[src/rtl/sdram_pkg.sv]
// Shared definitions for the SDRAM arbiter: FSM states, SDRAM command
// encodings, mode-register value and REU address field helpers.
package sdram_pkg;

  typedef enum logic [3:0] {
    ST_INIT_WAIT,
    ST_INIT_PRE,
    ST_REF1,
    ST_NOP1,
    ST_REF2,
    ST_NOP2,
    ST_INIT_MRS,
    ST_IDLE,
    ST_REF,
    ST_REFNOP,
    ST_ACT,
    ST_RD,
    ST_RW1,
    ST_RW2,
    ST_WR,
    ST_WREC
  } state_e;

  // {nCS, nRAS, nCAS, nRWE}
  typedef logic [3:0] cmd_t;

  localparam cmd_t CMD_NOP   = 4'b0111;
  localparam cmd_t CMD_ACT   = 4'b0011;
  localparam cmd_t CMD_READ  = 4'b0101;
  localparam cmd_t CMD_WRITE = 4'b0100;
  localparam cmd_t CMD_PRE   = 4'b0010;
  localparam cmd_t CMD_REF   = 4'b0001;
  localparam cmd_t CMD_MRS   = 4'b0000;

  // Burst length 1, sequential, CAS latency 2, single-location write.
  localparam logic [12:0] MODE_REG     = 13'h0220;
  localparam logic [12:0] RA_ALL_BANKS = 13'h0400;

  typedef struct packed {
    logic [1:0]  bank;
    logic [12:0] row;
    logic [7:0]  col;
    logic        lane;
  } addr_fields_t;

  function automatic addr_fields_t split_addr(input logic [23:0] addr);
    addr_fields_t f;
    f.bank = addr[23:22];
    f.row  = addr[21:9];
    f.col  = addr[8:1];
    f.lane = addr[0];
    return f;
  endfunction

  // Column address with A10 set so every access auto-precharges.
  function automatic logic [12:0] col_addr(input logic [7:0] col);
    return {2'b00, 1'b1, 2'b00, col};
  endfunction

endpackage

[src/rtl/sdram_refresh_timer.sv]
// Free-running auto-refresh interval timer: counts while enabled and emits a
// one-cycle expire pulse every INTERVAL cycles, reloading itself each time.
module sdram_refresh_timer #(
  parameter int unsigned INTERVAL = 62
) (
  input  logic clk_i,
  input  logic rst_i,
  input  logic en_i,
  output logic expire_o
);

  localparam int unsigned CW = (INTERVAL > 1) ? $clog2(INTERVAL) : 1;
  localparam logic [CW-1:0] LAST = CW'(INTERVAL - 1);

  logic [CW-1:0] cnt_q, cnt_d;

  always_comb begin
    cnt_d    = cnt_q;
    expire_o = 1'b0;
    if (!en_i) begin
      cnt_d = '0;
    end else if (cnt_q == LAST) begin
      cnt_d    = '0;
      expire_o = 1'b1;
    end else begin
      cnt_d = cnt_q + CW'(1);
    end
  end

  always_ff @(posedge clk_i or posedge rst_i) begin
    if (rst_i) begin
      cnt_q <= '0;
    end else begin
      cnt_q <= cnt_d;
    end
  end

endmodule

[src/rtl/sdram_arbiter.sv]
// REU-to-SDRAM controller: power-up init sequence, periodic auto-refresh and
// single-byte read/write accesses with auto-precharge. All pins are registered.
module sdram_arbiter
  import sdram_pkg::*;
#(
  parameter int unsigned INIT_CYCLES  = 800,
  parameter int unsigned REF_INTERVAL = 62
) (
  input  logic        C8M,
  input  logic        RESET,
  input  logic        Req,
  input  logic        ReqWR,
  input  logic [23:0] Addr,
  input  logic [7:0]  WrData,
  output logic        Ack,
  output logic [7:0]  RdData,
  output logic        InitDone,
  output logic        nCS,
  output logic        nRAS,
  output logic        nCAS,
  output logic        nRWE,
  output logic        CKE,
  output logic [1:0]  RBA,
  output logic [12:0] RA,
  output logic        DQMH,
  output logic        DQML,
  output logic [7:0]  RDout,
  output logic        RDoe,
  input  logic [7:0]  RDin
);

  localparam int unsigned ICW = $clog2(INIT_CYCLES + 1);
  localparam logic [ICW-1:0] INIT_LAST = ICW'(INIT_CYCLES);

  state_e         state_q, state_d;
  logic [ICW-1:0] init_cnt_q, init_cnt_d;
  logic           refpend_q, refpend_d;
  logic           init_done_q, init_done_d;
  logic           ack_q, ack_d;
  logic [7:0]     rddata_q, rddata_d;
  cmd_t           cmd_q, cmd_d;
  logic           cke_q, cke_d;
  logic [1:0]     rba_q, rba_d;
  logic [12:0]    ra_q, ra_d;
  logic           dqmh_q, dqmh_d;
  logic           dqml_q, dqml_d;
  logic [7:0]     rdout_q, rdout_d;
  logic           rdoe_q, rdoe_d;
  logic           ref_expire;
  logic           req_ok;
  addr_fields_t   fields;

  assign fields = split_addr(Addr);
  // The Ack cycle never starts a new access, so a held Req restarts one cycle later.
  assign req_ok = Req && init_done_q && !ack_q;

  sdram_refresh_timer #(
    .INTERVAL (REF_INTERVAL)
  ) u_ref_timer (
    .clk_i    (C8M),
    .rst_i    (RESET),
    .en_i     (init_done_q),
    .expire_o (ref_expire)
  );

  always_ff @(posedge C8M or posedge RESET) begin
    if (RESET) begin
      state_q     <= ST_INIT_WAIT;
      init_cnt_q  <= '0;
      refpend_q   <= 1'b0;
      init_done_q <= 1'b0;
      ack_q       <= 1'b0;
      rddata_q    <= 8'h00;
      cmd_q       <= CMD_NOP;
      cke_q       <= 1'b1;
      rba_q       <= 2'b00;
      ra_q        <= 13'h0000;
      dqmh_q      <= 1'b0;
      dqml_q      <= 1'b0;
      rdout_q     <= 8'h00;
      rdoe_q      <= 1'b0;
    end else begin
      state_q     <= state_d;
      init_cnt_q  <= init_cnt_d;
      refpend_q   <= refpend_d;
      init_done_q <= init_done_d;
      ack_q       <= ack_d;
      rddata_q    <= rddata_d;
      cmd_q       <= cmd_d;
      cke_q       <= cke_d;
      rba_q       <= rba_d;
      ra_q        <= ra_d;
      dqmh_q      <= dqmh_d;
      dqml_q      <= dqml_d;
      rdout_q     <= rdout_d;
      rdoe_q      <= rdoe_d;
    end
  end

  always_comb begin
    state_d = state_q;
    case (state_q)
      ST_INIT_WAIT: begin
        if (init_cnt_q == INIT_LAST) begin
          state_d = ST_INIT_PRE;
        end else begin
          state_d = ST_INIT_WAIT;
        end
      end
      ST_INIT_PRE: state_d = ST_REF1;
      ST_REF1:     state_d = ST_NOP1;
      ST_NOP1:     state_d = ST_REF2;
      ST_REF2:     state_d = ST_NOP2;
      ST_NOP2:     state_d = ST_INIT_MRS;
      ST_INIT_MRS: state_d = ST_IDLE;
      ST_IDLE: begin
        if (refpend_q) begin
          state_d = ST_REF;
        end else if (req_ok) begin
          state_d = ST_ACT;
        end else begin
          state_d = ST_IDLE;
        end
      end
      ST_REF:      state_d = ST_REFNOP;
      // A request that lost to refresh is launched straight from REFNOP.
      ST_REFNOP: begin
        if (req_ok) begin
          state_d = ST_ACT;
        end else begin
          state_d = ST_IDLE;
        end
      end
      ST_ACT: begin
        if (ReqWR) begin
          state_d = ST_WR;
        end else begin
          state_d = ST_RD;
        end
      end
      ST_RD:       state_d = ST_RW1;
      ST_RW1:      state_d = ST_RW2;
      ST_RW2:      state_d = ST_IDLE;
      ST_WR:       state_d = ST_WREC;
      ST_WREC:     state_d = ST_IDLE;
      default:     state_d = ST_INIT_WAIT;
    endcase
  end

  // Pin values are decoded from the next state so they appear in that state's cycle.
  always_comb begin
    cmd_d   = CMD_NOP;
    cke_d   = 1'b1;
    rba_d   = 2'b00;
    ra_d    = 13'h0000;
    dqmh_d  = 1'b0;
    dqml_d  = 1'b0;
    rdout_d = 8'h00;
    rdoe_d  = 1'b0;
    case (state_d)
      ST_INIT_PRE: begin
        cmd_d = CMD_PRE;
        ra_d  = RA_ALL_BANKS;
      end
      ST_REF1, ST_REF2, ST_REF: begin
        cmd_d = CMD_REF;
      end
      ST_INIT_MRS: begin
        cmd_d = CMD_MRS;
        ra_d  = MODE_REG;
      end
      ST_ACT: begin
        cmd_d = CMD_ACT;
        rba_d = fields.bank;
        ra_d  = fields.row;
      end
      ST_RD: begin
        cmd_d  = CMD_READ;
        rba_d  = fields.bank;
        ra_d   = col_addr(fields.col);
        dqml_d = fields.lane;
        dqmh_d = ~fields.lane;
      end
      ST_WR: begin
        cmd_d   = CMD_WRITE;
        rba_d   = fields.bank;
        ra_d    = col_addr(fields.col);
        dqml_d  = fields.lane;
        dqmh_d  = ~fields.lane;
        rdout_d = WrData;
        rdoe_d  = 1'b1;
      end
      default: begin
        cmd_d = CMD_NOP;
      end
    endcase
  end

  always_comb begin
    if (state_q == ST_INIT_WAIT) begin
      init_cnt_d = init_cnt_q + ICW'(1);
    end else begin
      init_cnt_d = '0;
    end

    if (ref_expire) begin
      refpend_d = 1'b1;
    end else if (state_d == ST_REF) begin
      refpend_d = 1'b0;
    end else begin
      refpend_d = refpend_q;
    end

    init_done_d = init_done_q || (state_d == ST_IDLE);
    ack_d       = (state_q == ST_RW2) || (state_q == ST_WREC);

    // CAS latency 2: the READ issued in RD has its data on the bus during RW2.
    if (state_q == ST_RW2) begin
      rddata_d = RDin;
    end else begin
      rddata_d = rddata_q;
    end
  end

  assign Ack      = ack_q;
  assign RdData   = rddata_q;
  assign InitDone = init_done_q;
  assign {nCS, nRAS, nCAS, nRWE} = cmd_q;
  assign CKE      = cke_q;
  assign RBA      = rba_q;
  assign RA       = ra_q;
  assign DQMH     = dqmh_q;
  assign DQML     = dqml_q;
  assign RDout    = rdout_q;
  assign RDoe     = rdoe_q;

endmodule

[config.mk]
export PLATFORM = ihp-sg13g2
export DESIGN_NAME = sdram_arbiter
export DESIGN_NICKNAME = d
export VERILOG_FILES = /design/src/rtl/sdram_pkg.sv /design/src/rtl/sdram_refresh_timer.sv /design/src/rtl/sdram_arbiter.sv
export SDC_FILE = /design/constraint.sdc
export NUM_CORES = 1
export LEC_CHECK = 0
export BUFFER_PORTS_ARGS = -buffer_cell sg13g2_buf_2
export CORE_MARGIN = 20
export CORE_UTILIZATION = 53
export CTS_BUF_LIST = sg13g2_buf_2
export CTS_CLUSTER_SIZE = 7
export DETAILED_ROUTE_END_ITERATION = 16
export PLACE_DENSITY_LB_ADDON = 0.05
export SLEW_MARGIN = 5
export SYNTH_ARGS = -nofsm -noshare
export SYNTH_HDL_FRONTEND = slang
export SYNTH_HIERARCHICAL = 1
export SYNTH_SLANG_ARGS = --single-unit
[constraint.sdc]
create_clock -name C8M -period 1.5 [get_ports C8M]
set_input_delay 0 -clock C8M [delete_from_list [all_inputs] [get_ports C8M]]
set_output_delay 0 -clock C8M [all_outputs]
set_load 0.02 [all_outputs]
[ihp-sg13g2_excerpts/config.mk]
# From ihp-sg13g2/config.mk (excerpt)
# A value set with ?= is a default, which the design's own settings replace.
export DONT_USE_CELLS += \
sg13g2_lgcp_1 \
sg13g2_sighold \
sg13g2_slgcp_1 \
sg13g2_dfrbp_2
export MIN_ROUTING_LAYER    ?= Metal2
export MAX_ROUTING_LAYER    ?= Metal5
[ihp-sg13g2_excerpts/tech.lef]
# From ihp-sg13g2/lef/sg13g2_tech.lef (excerpt)
LAYER Metal1
  TYPE ROUTING ;
  DIRECTION HORIZONTAL ;
  PITCH 0.42 ;
  WIDTH 0.16 ;
END Metal1
LAYER Metal2
  TYPE ROUTING ;
  DIRECTION VERTICAL ;
  PITCH 0.48 ;
  WIDTH 0.20 ;
END Metal2
LAYER Metal3
  TYPE ROUTING ;
  DIRECTION HORIZONTAL ;
  PITCH 0.42 ;
  WIDTH 0.20 ;
END Metal3
LAYER Metal4
  TYPE ROUTING ;
  DIRECTION VERTICAL ;
  PITCH 0.48 ;
  WIDTH 0.20 ;
END Metal4
LAYER Metal5
  TYPE ROUTING ;
  DIRECTION HORIZONTAL ;
  PITCH 0.42 ;
  WIDTH 0.20 ;
END Metal5
# From ihp-sg13g2/lef/sg13g2_stdcell.lef (excerpt)
SITE CoreSite
  CLASS CORE ;
  SIZE 0.48 BY 3.78 ;
END CoreSite
[ihp-sg13g2_excerpts/setRC.tcl]
# From ihp-sg13g2/setRC.tcl (excerpt)
# kohm/um and pF/um, for estimates until the routed wires are extracted.
set_layer_rc -layer Metal2 -resistance 2.53519E-03 -capacitance 1.69121E-04
set_layer_rc -layer Metal3 -resistance 1.54329E-03 -capacitance 1.82832E-04
set_layer_rc -layer Metal4 -resistance 6.31424E-04 -capacitance 1.66454E-04
set_layer_rc -layer Metal5 -resistance 6.84051E-04 -capacitance 8.57431E-05
set_wire_rc -signal -resistance 2.07259E-03 -capacitance 1.73072E-04
set_wire_rc -clock -resistance 2.48603E-03 -capacitance 1.44812E-04
[ihp-sg13g2_excerpts/cells.lib]
/* Parts of the Liberty data used for synthesis and timing (excerpt, values as in the source). It
   holds, for a selection of cell families, the type with the most total area after synthesis (run
   1). Some cells of the worst setup path after layout (run 1) are included. Some of that path's
   arcs have their delay table, in full. Of an arc's conditions, only those that set its delay on
   the path are kept. Other cells, attributes and tables are omitted. */
/* ihp-sg13g2/lib/sg13g2_stdcell_typ_1p20V_25C.lib */
library (sg13g2_stdcell_typ_1p20V_25C) {
  delay_model : table_lookup;
  capacitive_load_unit (1,pf);
  leakage_power_unit : "1pW";
  time_unit : "1ns";
  voltage_unit : "1V";
  nom_temperature : 25;
  nom_voltage : 1.2;
  operating_conditions (sg13g2_stdcell_typ_1p20V_25C) {
    process : 1;
    temperature : 25;
    voltage : 1.2;
  }
  lu_table_template (TIMING_DELAY_7x7ds1) {
    variable_1 : input_net_transition;
    variable_2 : total_output_net_capacitance;
  }
  cell (sg13g2_a22oi_1) {
    area : 10.8486;
    pin (Y) {
      direction : "output";
      function : "!((A1*A2)+(B1*B2))";
      timing () {
        related_pin : "A1";
        timing_sense : negative_unate;
        timing_type : combinational;
        when : "(A2 * B1)";
        cell_fall (TIMING_DELAY_7x7ds1) {
          index_1 ("0.0186, 0.0966, 0.174, 0.3294, 0.6408, 1.263, 2.5074");
          index_2 ("0.001, 0.0234, 0.039, 0.0648, 0.108, 0.18, 0.3");
          values ( \
            "0.0444888, 0.13967, 0.203851, 0.309468, 0.486088, 0.779738, 1.26916", \
            "0.0760862, 0.181709, 0.246306, 0.351995, 0.528418, 0.822452, 1.31172", \
            "0.0964667, 0.219119, 0.286968, 0.394017, 0.570446, 0.864198, 1.35382", \
            "0.125164, 0.278817, 0.357611, 0.473245, 0.653671, 0.947439, 1.43627", \
            "0.165257, 0.368365, 0.467166, 0.605635, 0.80794, 1.11461, 1.60538", \
            "0.218782, 0.495993, 0.626001, 0.805434, 1.05386, 1.40935, 1.93562", \
            "0.289321, 0.667657, 0.847273, 1.08691, 1.41549, 1.86299, 2.49097" \
          );
        }
      }
    }
    pin (A1) {
      direction : "input";
      capacitance : 0.00310361;
    }
    pin (A2) {
      direction : "input";
      capacitance : 0.00309569;
    }
    pin (B1) {
      direction : "input";
      capacitance : 0.00303787;
    }
    pin (B2) {
      direction : "input";
      capacitance : 0.00301539;
    }
  }
  cell (sg13g2_and2_1) {
    area : 9.072;
    cell_leakage_power : 137.61;
    pin (X) {
      direction : "output";
      function : "(A*B)";
    }
    pin (A) {
      direction : "input";
      capacitance : 0.00254256;
    }
    pin (B) {
      direction : "input";
      capacitance : 0.00253612;
    }
  }
  cell (sg13g2_dfrbpq_1) {
    area : 48.9888;
    cell_leakage_power : 510.516;
    pin (Q) {
      direction : "output";
      function : "IQ";
    }
    pin (CLK) {
      direction : "input";
      capacitance : 0.00276968;
    }
    pin (D) {
      direction : "input";
      capacitance : 0.00141962;
    }
    pin (RESET_B) {
      direction : "input";
      capacitance : 0.00508666;
    }
    ff (IQ,IQN) {
      clear : "RESET_B'";
      clocked_on : "CLK";
      next_state : "D";
    }
  }
  cell (sg13g2_dlygate4sd3_1) {
    area : 16.3296;
    pin (X) {
      direction : "output";
      function : "A";
      timing () {
        related_pin : "A";
        timing_sense : positive_unate;
        timing_type : combinational;
        cell_rise (TIMING_DELAY_7x7ds1) {
          index_1 ("0.0186, 0.0966, 0.174, 0.3294, 0.6408, 1.263, 2.5074");
          index_2 ("0.001, 0.0234, 0.039, 0.0648, 0.108, 0.18, 0.3");
          values ( \
            "0.345051, 0.422955, 0.467798, 0.540285, 0.660611, 0.859992, 1.19218", \
            "0.385669, 0.463611, 0.508373, 0.581009, 0.70106, 0.900757, 1.23277", \
            "0.415674, 0.493533, 0.53849, 0.610883, 0.731079, 0.930462, 1.26296", \
            "0.461351, 0.539393, 0.584227, 0.656789, 0.776793, 0.976513, 1.30874", \
            "0.528205, 0.60632, 0.651133, 0.723748, 0.843957, 1.04332, 1.37549", \
            "0.623385, 0.701443, 0.746487, 0.818748, 0.938895, 1.13876, 1.4709", \
            "0.743936, 0.822147, 0.867085, 0.939523, 1.05976, 1.25922, 1.59155" \
          );
        }
      }
    }
    pin (A) {
      direction : "input";
      capacitance : 0.00150175;
    }
  }
  cell (sg13g2_nor2_1) {
    area : 7.2576;
    cell_leakage_power : 82.9235;
    pin (Y) {
      direction : "output";
      function : "!(A+B)";
    }
    pin (A) {
      direction : "input";
      capacitance : 0.00304068;
    }
    pin (B) {
      direction : "input";
      capacitance : 0.00291906;
    }
  }
}
# --- Word-level counts from Yosys, hierarchy flattened ---
# Index checks and enable logic that the tools add are counted.
# W data, S select, Z words.
classes:
  addsub: 2
  n_eq_ne: 26
  mux: 19
  n_bitwise: 1
  reduce_logical: 11
op_table:
  columns: ["op", "count"]
  rows:
  - ["$pmux W4 S14", 1]
  - ["$pmux W13 S4", 1]
  - ["$eq A4 B4 Y1 const B", 12]
  - ["$eq A4 B3 Y1 const B", 7]
  - ["$pmux W3 S6", 1]
  - ["$eq A4 B2 Y1 const B", 3]
  - ["$mux W6", 2]
  - ["$add A10 B1 Y10 const B", 1]
  - ["$eq A10 B10 Y1 const B", 1]
  - ["$mux W10", 1]
  - ["$reduce_or A3 Y1", 3]
  - ["$eq A4 B1 Y1 const B", 2]
  - ["$mux W1", 8]
  - ["$mux W4", 2]
  - ["$mux W8", 1]
  - ["$add A6 B1 Y6 const B", 1]
  - ["$eq A6 B6 Y1 const B", 1]
  - ["$logic_not A4 Y1", 1]
  - ["$mux W3", 1]
  - ["$logic_and A1 B1 Y1", 2]
  - ["$logic_or A1 B1 Y1", 2]
  - ["$mux W2", 1]
  - ["$reduce_bool A2 Y1", 1]
  - ["$reduce_or A2 Y1", 1]
  - ["other kinds (2)", 2]
totals:
  reg_bits: 61
  out_inout_bits: 41
  word_cells: 73

# --- Longest topological paths before layout ---
# Gate-level depths: netlist (run 1).
depth:
  depth_word: 8
  depth_mapped: 6
  ltp_nobuf: 4

# --- By module ---
# Netlist (run 1), hierarchy kept.
by_module_without_submodules:
  columns: ["mod", "instances", "cells_each", "area_each_um2", "seq_area_each_um2"]
  rows:
  - ["sdram_arbiter", 1, 215, 4167.6, 2645.4]
  - ["sdram_refresh_timer", 1, 30, 524.4, 293.9]

# --- Worst setup path after synthesis (run 1) ---
# No wires, ideal clock.
synth_timing:
  path_type: "register -> register"
  from: "register init_done_q, in the netlist InitDone"
  to: "register state_q[2]"
  t_arrival_ps: 877
  required_ps: 1370
  slack_ps: 493
  stages_incl_launch_ff: 5
  n_path_buf: 0
  period_less_slack_ps: 1007
  path_cell_list: "dfrbpq_1 nand3b_1 a21o_1 a221oi_1 nand3b_1"
synth_via:
  elab_chain_cells: 5
synth_rtl:
  columns: ["element", "line", "source"]
  rows:
  - ["start, declared", "sdram_arbiter.sv:38", "logic init_done_q, init_done_d;"]
  - ["start signal, assigned", "sdram_arbiter.sv:86", "init_done_q <= init_done_d;"]
  - ["$logic_and A1 B1 Y1 * (2 in a row)", "sdram_arbiter.sv:55", "assign req_ok = Req && init_done_q && !ack_q;"]
  - ["$mux W4 *", "sdram_arbiter.sv:119, sdram_arbiter.sv:128", null]
  - ["$mux W4", "sdram_arbiter.sv:117", "if (refpend_q) begin"]
  - ["$pmux W4 S14 *", "sdram_arbiter.sv:102", "case (state_q)"]
  - ["via state_d[2]", "sdram_arbiter.sv:35", "state_e state_q, state_d;"]
  - ["end signal, assigned", "sdram_arbiter.sv:83", "state_q <= state_d;"]
  - ["end, declared", "sdram_arbiter.sv:35", null]
# The timed path passes the listed nets; every way through them passes the cells marked *.
# A chain may end at the register's enable or synchronous reset.

# --- Worst setup path after layout (run 1) ---
layout_timing:
  from: "register state_q[2]"
  to: "register ra_q[5], in the netlist RA[5]"
layout_via:
  elab_chain_cells: 6
  elab_cells_between_ends: 25
layout_rtl:
  columns: ["element", "line", "source"]
  rows:
  - ["$eq A4 B4 Y1 / $eq A4 B3 Y1 (equally long branches)", "sdram_arbiter.sv:102", null]
  - ["$reduce_or A3 Y1 (no source line)", null, null]
  - ["$pmux W4 S14 *", "sdram_arbiter.sv:102", null]
  - ["$eq A4 B4 Y1", "sdram_arbiter.sv:160", "case (state_d)"]
  - ["$reduce_or A2 Y1 (no source line)", null, null]
  - ["$pmux W13 S4 *", "sdram_arbiter.sv:160", null]
  - ["via ra_d[5]", "sdram_arbiter.sv:44", "logic [12:0] ra_q, ra_d;"]
  - ["end signal, assigned", "sdram_arbiter.sv:92", "ra_q <= ra_d;"]
  - ["end, declared", "sdram_arbiter.sv:44", null]
# Marked as above.

# --- Use of the excerpt's cells after synthesis (run 1) ---
synth_cell_usage:
  columns: ["lib_cell", "count", "area_um2"]
  rows:
  - ["dfrbpq_1", 60, 2939.3]
  - ["nor2_1", 24, 174.2]
  - ["and2_1", 19, 172.4]
  - ["a22oi_1", 3, 32.5]
  - ["types not in the excerpt (27)", 139, 1373.5]
  - ["total", 245, 4691.9]

# --- Cell delays on the worst setup path of the routed design (run 1) ---
# Loads are pin plus wire capacitance. Wire resistance can move a delay away from a plain table lookup.
layout_path_start:
  path_type: "register -> register"
  launch_clock_arrival_ns: 0.3068
layout_arcs:
  columns: ["lib_cell", "pins", "edge_in_out", "wire_delay_in_ns", "in_slew_ns", "load_cap_pF", "cell_delay_ns"]
  rows:
  - ["dfrbpq_1", "CLK -> Q", "rise -> rise", 0.0000, 0.0528, 0.0313, 0.2600]
  - ["nor2b_1", "B_N -> Y", "rise -> rise", 0.0004, 0.1325, 0.0167, 0.2076]
  - ["a22oi_1", "A1 -> Y", "rise -> fall", 0.0001, 0.1568, 0.0098, 0.1387]
  - ["nand2b_2", "A_N -> Y", "fall -> fall", 0.0001, 0.0995, 0.0290, 0.1868]
  - ["o21ai_1", "A2 -> Y", "fall -> rise", 0.0002, 0.1087, 0.0049, 0.1201]
  - ["dlygate4sd3_1", "A -> X", "rise -> rise", 0.0001, 0.0944, 0.0029, 0.3911]
layout_path_end:
  t_arrival_ns: 1.6121
  required_ns: 1.6924
  slack_ns: 0.0803

==> out/metrics.yaml, run 1 <==
route:
  via_count: 2184
  first_pass_iters: 4
  post-route-drc-count: 0
  post_drt_via_cell_ratio: 5.50
  wirelength_mm: 9.74
  ant_nets: 0
  drt_iter0_drc: 116
  wire_per_inst_um: 24.5
power:
  powerDensity_nw_per_um2: 688
  leakage_nw: 183
  report.power.total_mw: 4.37
  peakVddDrop_mv: 6.58
critical_path:
  critPathKind: "register to register"
  required_ns: 1.69
  crit_fanout: 7
  r2r_end: "RA[5]"
  arrival_ns: 1.61
  r2r-start: "state_q[2]"
  ff2ff_path_depth: 5
  startpoint_type: "register"
  reg2reg_slack_ns: 0.08
  cp-end-kind: "register"
hold_path:
  min_to: "cmd_q[2]"
  holdCritStartpoint: "Req"
  min_path_type: "input port to register"
  min_path_cells: 4
placed_design:
  hpwlAfterDp_mm: 6.55
  post-place-ws_ns: 0.302
  port-buffer-count: 82
  globalplace.congestion: 0.499
timing:
  relSlewSlack: 0.892
  fin_crit_ns: 1.42
  finalSetupViolations: 0
  fmax_mhz: 704
  slew_violations: 0
  post-route-period-util: 0.946
  tns_ns: 0
  setup_slack_ns: 0.0803
  rsz0062_at_grt: "no"
  hold_viol_final: 0
  tightest_slew_ns: 0.272
  fin_skew_ns: 0.00714
  drv_fanout: 1
clocking:
  ctsLongestPathBuffers: 2
  cts-htree-levels: 4
  insertion_delay_ns: 0.31
  cts.sinks: 60
  cts_tree: "built"
  cts_setup_buffers: 0
  cts_buffers: 17
  cts.clk_slew.worst_paths_ns: 0.05
  root_buffer: "buf_2"
synthesis:
  synth.distinct_cells: 31
  avgSynthCellArea_um2: 19.2
  yosysSeqAreaShare: 0.626
  syn_area_um2: 4690
  synthTopCellsByCount: "60 x dfrbpq_1, 24 x nor2_1, 23 x inv_1"
  syn_inst: 245
  synth_top_area_share: 0.626
  ys_ff_latch: 60
  yosys.area.top_type: "dfrbpq_1"
  yosysWarnings: 4
  synth_nets: 289
  yosysMostFrequentCell: "dfrbpq_1"
  synth_ff_type: "dfrbpq_1"
  netlist_top_cells_area: "dfrbpq_1 63%, nor2_1 3.7%, and2_1 3.7%"
finish:
  utilization: 0.749
  layout.nets: 439
  synthToLayoutAreaGrowth_pct: 35.5
  n_antenna_cell: 0
  drive_above_1_share: 0.267
floorplan:
  initial_utilization: 0.553
  die_area_um2: 18000
  tap_cells: 0
  row_count: 24
  core_um2: 8490
  dieHeight_um: 134
  die-width_um: 134
  ioPinCount: 85
global_routing:
  grt_pass1_vias: 2221
  grt_first_pass_wirelength_mm: 14.9
  antenna_found_initial: 0
  groute.usage.overall: 0.0769
  grt_start_max_net_pins: 17
  grt_overflow: 0
job:
  cap_violations: 0
status:
  violations: "fanout limit"
  status: "finished with violations"
==> cell families (layout without fill, tap and decap cells) <==
kind of cell | after synthesis | after routing | share of synthesized area
compound gates | 30 | 30 | 0.0634
flops | 60 | 60 | 0.626
buf+inv | 33 | 185 | 0.0445
xor+xnor | 13 | 13 | 0.0402
simple gates | 98 | 98 | 0.188
other cells | 2 | 2 | 0.00309
mux | 9 | 9 | 0.0348
==> area by class of cell <==
cell class	instances	area, um2
multi-input combinational	150	1540
tie	2	14.5
timing repair buffer	141	1560
fill	354	2130
clock buffer	17	154
clock inverter	4	21.8
sequential	60	2940
inverter	23	125
==> power by group <==
group / switching [mW] / internal (mW) / total, mW
combinational: 0.574 / 0.518 / 1.09
clock: 0.362 / 0.227 / 0.589
sequential: 0.106 / 2.58 / 2.69
==> per-stage QoR <==
step | instance area [um2] | hold WS (ns) | std cells
3_3_place_gp | 5470 | 0.124 | 333
4_1_cts | 6350 | 0.0190 | 397
3_5_place_dp | 5470 | 0.131 | 333
2_1_floorplan | 4690 | 0.0559 | 245
6_report | 6360 | 0.0541 | 397
5_1_grt | 6360 | 0.0224 | 397
==> worst max-delay path, cell delays in order (launching register included) <==
cell and delay [ns]:
dfrbpq_1 0.26, nor2b_1 0.21, a22oi_1 0.14, nand2b_2 0.19, o21ai_1 0.12, dlygate4sd3_1 0.39
==> cells in the final DEF (no fill, tap or decap), types with 10 or more instances in the layout <==
cell,Yosys,layout
nor2_1,24,23
o21ai_1,12,12
a21oi_1,10,10
buf_1,7,15
buf_2,2,100
inv_1,23,27
dlygate4sd3_1,0,43
dfrbpq_1,60,60
nand2_1,15,15
and2_1,19,19
==> worst max path at each step <==
stage,start,cells past startpoint,endpoint
floorplan,RESET,1,Ack
global placement,state_q[3],5,RDout[4]
detailed placement,state_q[3],5,RDout[5]
CTS,InitDone,5,RA[5]
global route,state_q[2],5,RA[5]
finish,state_q[2],5,RA[5]
==> repair_timing <==
| action | 4_1_cts | 5_1_grt |
|---|---|---|
| hold buffers | 43 | 0 |
| gates resized for setup | 0 | 2 |
| setup endpoints to repair | 0 | 1 |
| hold endpoints to repair | 38 | 0 |
==> metal layers <==
| layer | vias up | GRT usage | wire length (um) |
|---|---|---|---|
| Metal5 | - | 0 | 0 |
| Metal4 | 0 | 0.00107 | 302 |
| Metal3 | 53 | 0.110 | 3980 |
| Metal2 | 993 | 0.210 | 5450 |
| Metal1 | 1138 | - | - |
==> flip-flops by register name (all words and copies together), names as in the netlist <==
signal	cells
RDout	8
RA	13
init_cnt_q	10
refpend_q	1
InitDone	1
Ack	1
state_q	4
DQMH	1
RBA	2
u_ref_timer/cnt_q	6
RDoe	1
RdData	8
DQML	1
cmd_q	3
No activity file was read; power rests on OpenSTA's default activity.
==> run 2: changes to the inputs <==
--- a/config.mk
+++ b/config.mk
@@ -12,6 +12,7 @@
 export CTS_CLUSTER_SIZE = 7
 export DETAILED_ROUTE_END_ITERATION = 16
 export PLACE_DENSITY_LB_ADDON = 0.05
+export SETUP_SLACK_MARGIN = 0.3
 export SLEW_MARGIN = 5
 export SYNTH_ARGS = -nofsm -noshare
 export SYNTH_HDL_FRONTEND = slang
==> run 2 against run 1 <==
The run still ends with fanout limit unresolved. Clock skew rose by 0.0045 ns. First-iteration DRC count fell by 2.6%. Combinational power barely moved. Die area did not move. Setup slack improved by 0.31 ns. Clock power barely moved. Power rose by 0.62%. Core utilization rose by 0.45 points. Critical path depth did not move. Sequential share of layout area fell by 0.28 points. Critical path type unchanged. Largest cell class unchanged. Largest power group unchanged.
==> out/metrics.yaml, run 2 (synthesis results as in run 1) <==
status:
  status: "finished with violations"
  violations: "fanout limit"
timing:
  hold_viol_final: 0  # unchanged
  hold_ws_ns: 0.0645  # +0.0104 ns
  post-route-period-util: 0.742  # -0.205
  drv_fanout: 1  # unchanged
  slew_violations: 0  # unchanged
  relSlewSlack: 0.912  # +0.0206
  tightest_slew_ns: 0.220  # -0.0518 ns
  fmax_mhz: 899  # +28%
  tns_ns: 0  # unchanged
  finalSetupViolations: 0  # unchanged
  rsz0062_at_grt: "no"
  fin_skew_ns: 0.0117  # +0.00453 ns
  fin_crit_ns: 1.11  # -0.307 ns
global_routing:
  antenna_found_initial: 0  # unchanged
  grtUsagemetal2: 0.223  # +0.0133
  grt_start_max_net_pins: 17  # unchanged
  grt_overflow: 0  # unchanged
  grt_pass1_vias: 2221  # unchanged
  grt_first_pass_wirelength_mm: 15.3  # +2.5%
  busiest_layer: "Metal2"
  metal4_usage: 0.00133  # +0.000266
  use_metal3: 0.108  # -0.00199
  groute.usage.overall: 0.0792  # +0.00235
power:
  report.power.total_mw: 4.40  # +0.62%
  leakage_nw: 181  # -1.3%
  peakVddDrop_mv: 6.62  # +0.66%
  powerDensity_nw_per_um2: 688  # about the same
finish:
  drive_above_1_share: 0.283  # +0.0155
  largest_reg_flops: 13  # unchanged
  layout_commonest_cell: "buf_2"
  finish.instance_area_um2: 6400  # +0.60%
  synthToLayoutAreaGrowth_pct: 36.3
  multiInputGateArea_um2: 1540  # +0.35%
  mostFrequentLayoutCells: "103 x buf_2, 60 x dfrbpq_1, 42 x dlygate4sd3_1, 27 x inv_1, 23 x nor2_1"
  n_antenna_cell: 0  # unchanged
  fill_cells: 358  # +1.1%
  layout.nets: 442  # +0.68%
  seqCellArea_um2: 2940  # unchanged
clocking:
  cts.sinks: 60  # unchanged
  cts_tree: "built"
  ctsLongestPathBuffers: 2  # unchanged
  cts_buffers: 17  # unchanged
  root_buffer: "buf_2"
  insertion_delay_ns: 0.32  # about the same
  cts.clk_slew.worst_paths_ns: 0.05  # about the same
  cts-htree-levels: 4  # unchanged
critical_path:
  required_ns: 1.69  # about the same
  cpMaxStageDelayCell: "dfrbpq_1"
  cp-end-kind: "register"
  worstPathCellList: "buf_2, nor2b_2, and3_2, buf_1, and2_1"
  crit_fanout: 8  # +1
  max_stage_delay_ns: 0.25  # -0.14 ns
  critPathKind: "register to register"
  arrival_ns: 1.31  # -0.30 ns
  startpoint_type: "register"
floorplan:
  dieHeight_um: 134  # unchanged
  die-width_um: 134  # unchanged
  tap_cells: 0  # unchanged
  row_count: 24  # unchanged
  core_um2: 8490  # unchanged
  die_area_um2: 18000  # unchanged
  initial_utilization: 0.553  # unchanged
  ioPinCount: 85  # unchanged
placed_design:
  dpl_cell_area_um2: 5470  # unchanged
  port-buffer-count: 82  # unchanged
  hpwlAfterDp_mm: 6.55  # unchanged
  globalplace.congestion: 0.499  # unchanged
route:
  first_pass_iters: 4  # unchanged
  wirelength_mm: 10.0  # +3.1%
  drt_iter0_drc: 113  # -2.6%
  via_count: 2201  # +0.78%
  post-route-drc-count: 0  # unchanged
  wire_per_inst_um: 25.1  # +2.3%
  post_drt_via_cell_ratio: 5.50  # about the same
  ant_nets: 0  # unchanged
job:
  cap_violations: 0  # unchanged
hold_path:
  min_path_type: "input port to register"
run 2: changes by cell type in the layout (fill, tap and decap cells not counted), sizes merged:
cell	delta
buf	+4
dlygate4sd3	-1
run 2: area by class of cell:
type / count / share of cell area
flip-flops and latches: 60 / 0.460
repair buffers: 144 / 0.250
multi-input cells: 150 / 0.241
clock buffers: 17 / 0.0241
inverters: 23 / 0.0196
clock inverters: 4 / 0.00340
tie cells: 2 / 0.00227
run 2: repair_timing:
| action | 4_1_cts | 5_1_grt |
|---|---|---|
| endpoints found under the setup margin | 7 | 27 |
| hold buffers | 42 | 0 |
| resized for setup | 1 | 5 |
| hold endpoints to repair | 38 | 0 |
| pin swaps | 0 | 3 |
| setup buffers | 0 | 4 |
run 2: per-layer routing:
| layer | vias up | wire length [um] |
|---|---|---|
| Metal5 | - | 0 |
| Metal4 | 0 | 327 |
| Metal3 | 47 | 4060 |
| Metal2 | 1010 | 5650 |
| Metal1 | 1144 | - |
run 2: where the power goes:
group / switching, mW / internal [mW]
registers: 0.106 / 2.58
logic: 0.585 / 0.533
clock network: 0.362 / 0.227
run 2: metrics by stage:
step,cells,util,worst slack [ns]
after global routing,400,0.753,0.306
after floorplan,245,-,0.346
after detailed placement,333,0.644,0.302
after global placement,333,0.644,0.304
final,400,0.753,0.388
after CTS,396,0.746,0.306
run 2: worst paths after layout:
path                                 start         to  slack [ns]  depth (start not counted)
worst min-delay path                   Req   cmd_q[2]        0.06                          5
max in group asynchronous            RESET     RA[10]        0.58                          5
worst max-delay path            state_q[3]   RDout[1]        0.39                          5
min in group asynchronous            RESET  RdData[3]        0.40                          3
worst max register to register  state_q[3]   RDout[1]        0.39                          5
worst min register to register   RdData[1]  RdData[1]        0.32                          1
run 2: critical path: cells and delay by family, from the launching register on:
kind                   cells  cell delay [ns]
flip-flops                 1             0.25
buffers and inverters      2             0.30
AND/OR/NAND/NOR            3             0.45
==> run 3: changes to the inputs <==
--- a/config.mk
+++ b/config.mk
@@ -7,7 +7,7 @@
 export LEC_CHECK = 0
 export BUFFER_PORTS_ARGS = -buffer_cell sg13g2_buf_2
 export CORE_MARGIN = 20
-export CORE_UTILIZATION = 53
+export CORE_UTILIZATION = 48
 export CTS_BUF_LIST = sg13g2_buf_2
 export CTS_CLUSTER_SIZE = 7
 export DETAILED_ROUTE_END_ITERATION = 16
==> constraint.sdc (replaced) <==
create_clock -name C8M -period 1 [get_ports C8M]
set_input_delay 0 -clock C8M [delete_from_list [all_inputs] [get_ports C8M]]
set_output_delay 0 -clock C8M [all_outputs]
set_load 0.02 [all_outputs]
==> run 3 against run 2 <==
The run still ends with fanout limit unresolved. Cell count up 18%. Highest routed layer is now Metal5. Flip-flop and latch count unchanged. Die area up 7.3%. Critical path type unchanged. Largest cell class unchanged. Clock power up 87%. Largest power group unchanged. Sequential power up 52%. Sequential share of layout area down 5.4 points. Non-clock buffer count up 60. Design area up 15%. Setup slack worse by 0.38 ns.
==> out/metrics.yaml, run 3 (synthesis results as in run 1) <==
finish:
  layout_commonest_cell: "buf_2"
  multiInputGateArea_um2: 1640  # +6.2%
  drive_above_1_share: 0.417  # +0.135
  layout.nets: 502  # +14%
  final-instance-count-excl-fill: 470  # +18%
  seqCellArea_um2: 2980  # +1.4%
  mostFrequentLayoutCells: "124 x buf_2, 49 x buf_1, 42 x dlygate4sd3_1, 38 x dfrbpq_1, 25 x inv_1"
  n_antenna_cell: 0  # unchanged
  finish.instance_area_um2: 7340  # +15%
  fill_cells: 360  # +0.56%
  synthToLayoutAreaGrowth_pct: 56.5
  largest_reg_flops: 13  # unchanged
clocking:
  cts.clk_slew.worst_paths_ns: 0.05  # about the same
  cts.sinks: 60  # unchanged
  cts_buffers: 17  # unchanged
  root_buffer: "buf_2"
  ctsLongestPathBuffers: 2  # unchanged
  insertion_delay_ns: 0.32  # about the same
  cts_tree: "built"
  cts-htree-levels: 4  # unchanged
power:
  seqPwrFrac: 0.543  # -0.069
  p_sw_mw: 1.86  # +77%
  powerDensity_nw_per_um2: 1020  # +49%
  peakVddDrop_mv: 13.9  # +110%
  combPwrFrac: 0.311  # +0.057
  internal_power_mw: 5.66  # +69%
  clkPwrFrac: 0.146  # +0.012
  leakage_nw: 192  # +6.0%
  switching_share: 0.247  # +0.00777
critical_path:
  required_ns: 1.18  # -0.51 ns
  path_buf_inv: 1  # -1
  cpMaxStageDelayCell: "dfrbpq_2"
  worstPathCellList: "or4_1, nor4_2, nand3_1, buf_4, a22oi_1"
  r2r-start: "state_q[0]"
  cp-end-kind: "register"
  max_stage_delay_ns: 0.23  # -0.02 ns
  ff2ff_path_depth: 5  # unchanged
  crit_fanout: 7  # -1
  cp-endpoint: "cmd_q[2]"
  worst-path-stages: 5  # unchanged
  reg2reg_slack_ns: 0.01  # -0.38 ns
  startpoint_type: "register"
  cp_top_family: "simple AND/OR/NAND/NOR gates"
  r2r_end: "cmd_q[2]"
  critPathKind: "register to register"
  crit_start: "state_q[0]"
  arrival_ns: 1.17  # -0.14 ns
route:
  wirelength_mm: 11.6  # +16%
  drt_iter0_drc: 126  # +12%
  first_pass_iters: 4  # unchanged
  via_count: 2538  # +15%
  post-route-drc-count: 0  # unchanged
  post_drt_via_cell_ratio: 5.40  # -1.9%
  wire_per_inst_um: 24.7  # -1.5%
  ant_nets: 0  # unchanged
floorplan:
  dieHeight_um: 139  # +3.6%
  ioPinCount: 85  # unchanged
  tap_cells: 0  # unchanged
  initial_utilization: 0.505  # -0.0480
  die_area_um2: 19300  # +7.3%
  core_um2: 9300  # +9.5%
  die-width_um: 139  # +3.6%
  row_count: 25  # +4.2%
timing:
  setup_slack_ns: 0.0116  # -0.376 ns
  slew_violations: 0  # unchanged
  fin_crit_ns: 0.988  # -0.124 ns
  drv_fanout: 1  # unchanged
  tightest_slew_ns: 0.189  # -0.0312 ns
  tns_ns: 0  # unchanged
  hold_viol_final: 0  # unchanged
  finalSetupViolations: 0  # unchanged
  fin_skew_ns: 0.0123  # +0.000596 ns
  post-route-period-util: 0.988  # +0.247
  fmax_mhz: 1010  # +13%
  relSlewSlack: 0.925  # +0.0124
  rsz0062_at_grt: "yes"
global_routing:
  antenna_found_initial: 0  # unchanged
  grt_first_pass_wirelength_mm: 16.5  # +8.0%
  groute.usage.overall: 0.0784  # -0.000812
  grt_pass1_vias: 2463  # +11%
  grt_start_max_net_pins: 17  # unchanged
  grt_overflow: 0  # unchanged
placed_design:
  globalplace.congestion: 0.531  # +6.4%
  dpl_cell_area_um2: 5720  # +4.6%
  post-place-ws_ns: -0.0162  # -0.319 ns
  port-buffer-count: 82  # unchanged
  post-place-cells: 352  # +5.7%
  hpwlAfterDp_mm: 6.95  # +6.0%
hold_path:
  min_path_type: "input port to register"
status:
  status: "finished with violations"
  violations: "fanout limit"
job:
  cap_violations: 0  # unchanged
## run 3: cell count changes in the layout (fill, tap and decap cells not counted), sizes merged
cell and delta:
buf +70
## run 3: worst min-delay path by stage
stage | startpoint | cells past startpoint | end | slack (ns)
finish | Req | 6 | InitDone | 0.16
global route | Req | 7 | RA[2] | 0.15
CTS | Req | 5 | RA[10] | 0.03
detailed placement | Addr[0] | 2 | DQMH | 0.14
global placement | Addr[0] | 2 | DQMH | 0.13
floorplan | Addr[0] | 1 | DQMH | 0.06
## run 3: power groups by stage
stage / registers, mW / logic, mW / clock network, mW
floorplan: 4.27 / 0.889 / 0
global placement: 4.08 / 1.64 / 0
detailed placement: 4.10 / 1.64 / 0
CTS: 4.05 / 1.99 / 1.11
global route: 4.10 / 2.48 / 1.23
finish: 4.08 / 2.34 / 1.10
## run 3: metrics by stage
stage / hold WS, ns / total power [mW] / util
floorplan: 0.0559 / 5.15 / -
global placement: 0.128 / 5.72 / 0.616
detailed placement: 0.135 / 5.74 / 0.616
CTS: 0.0298 / 7.15 / 0.756
global route: 0.148 / 7.81 / 0.789
finish: 0.162 / 7.52 / 0.789
## run 3: cell type report
class,instances,share of cell area
inverter,23,0.0175
sequential,60,0.406
tie,2,0.00198
multi-input combinational,150,0.223
clock buffer,27,0.0334
timing repair buffer,204,0.315
clock inverter,4,0.00297
## run 3: repair_timing
item | 4_1_cts | 5_1_grt
endpoints found under the setup margin | 58 | 69
pin swaps | 17 | 24
hold buffers | 42 | 0
setup buffers | 29 | 16
hold endpoints to repair | 35 | 0
gates resized for setup | 35 | 35
## run 3: metal layers
layer	GRT usage	up-vias	share of wire	routed length, um
Metal4	0.00168	2	0.070	812
Metal2	0.213	1151	0.55	6380
Metal1	-	1277	-	-
Metal3	0.112	108	0.38	4410
Metal5	0	-	0.0021	24
## run 3: tightest hold or removal path: stages
cell and delay [ns]:
buf_2 0.06, nand3b_1 0.06, buf_1 0.09, a221oi_1 0.09
buf_1 0.08, nand2b_1 0.03
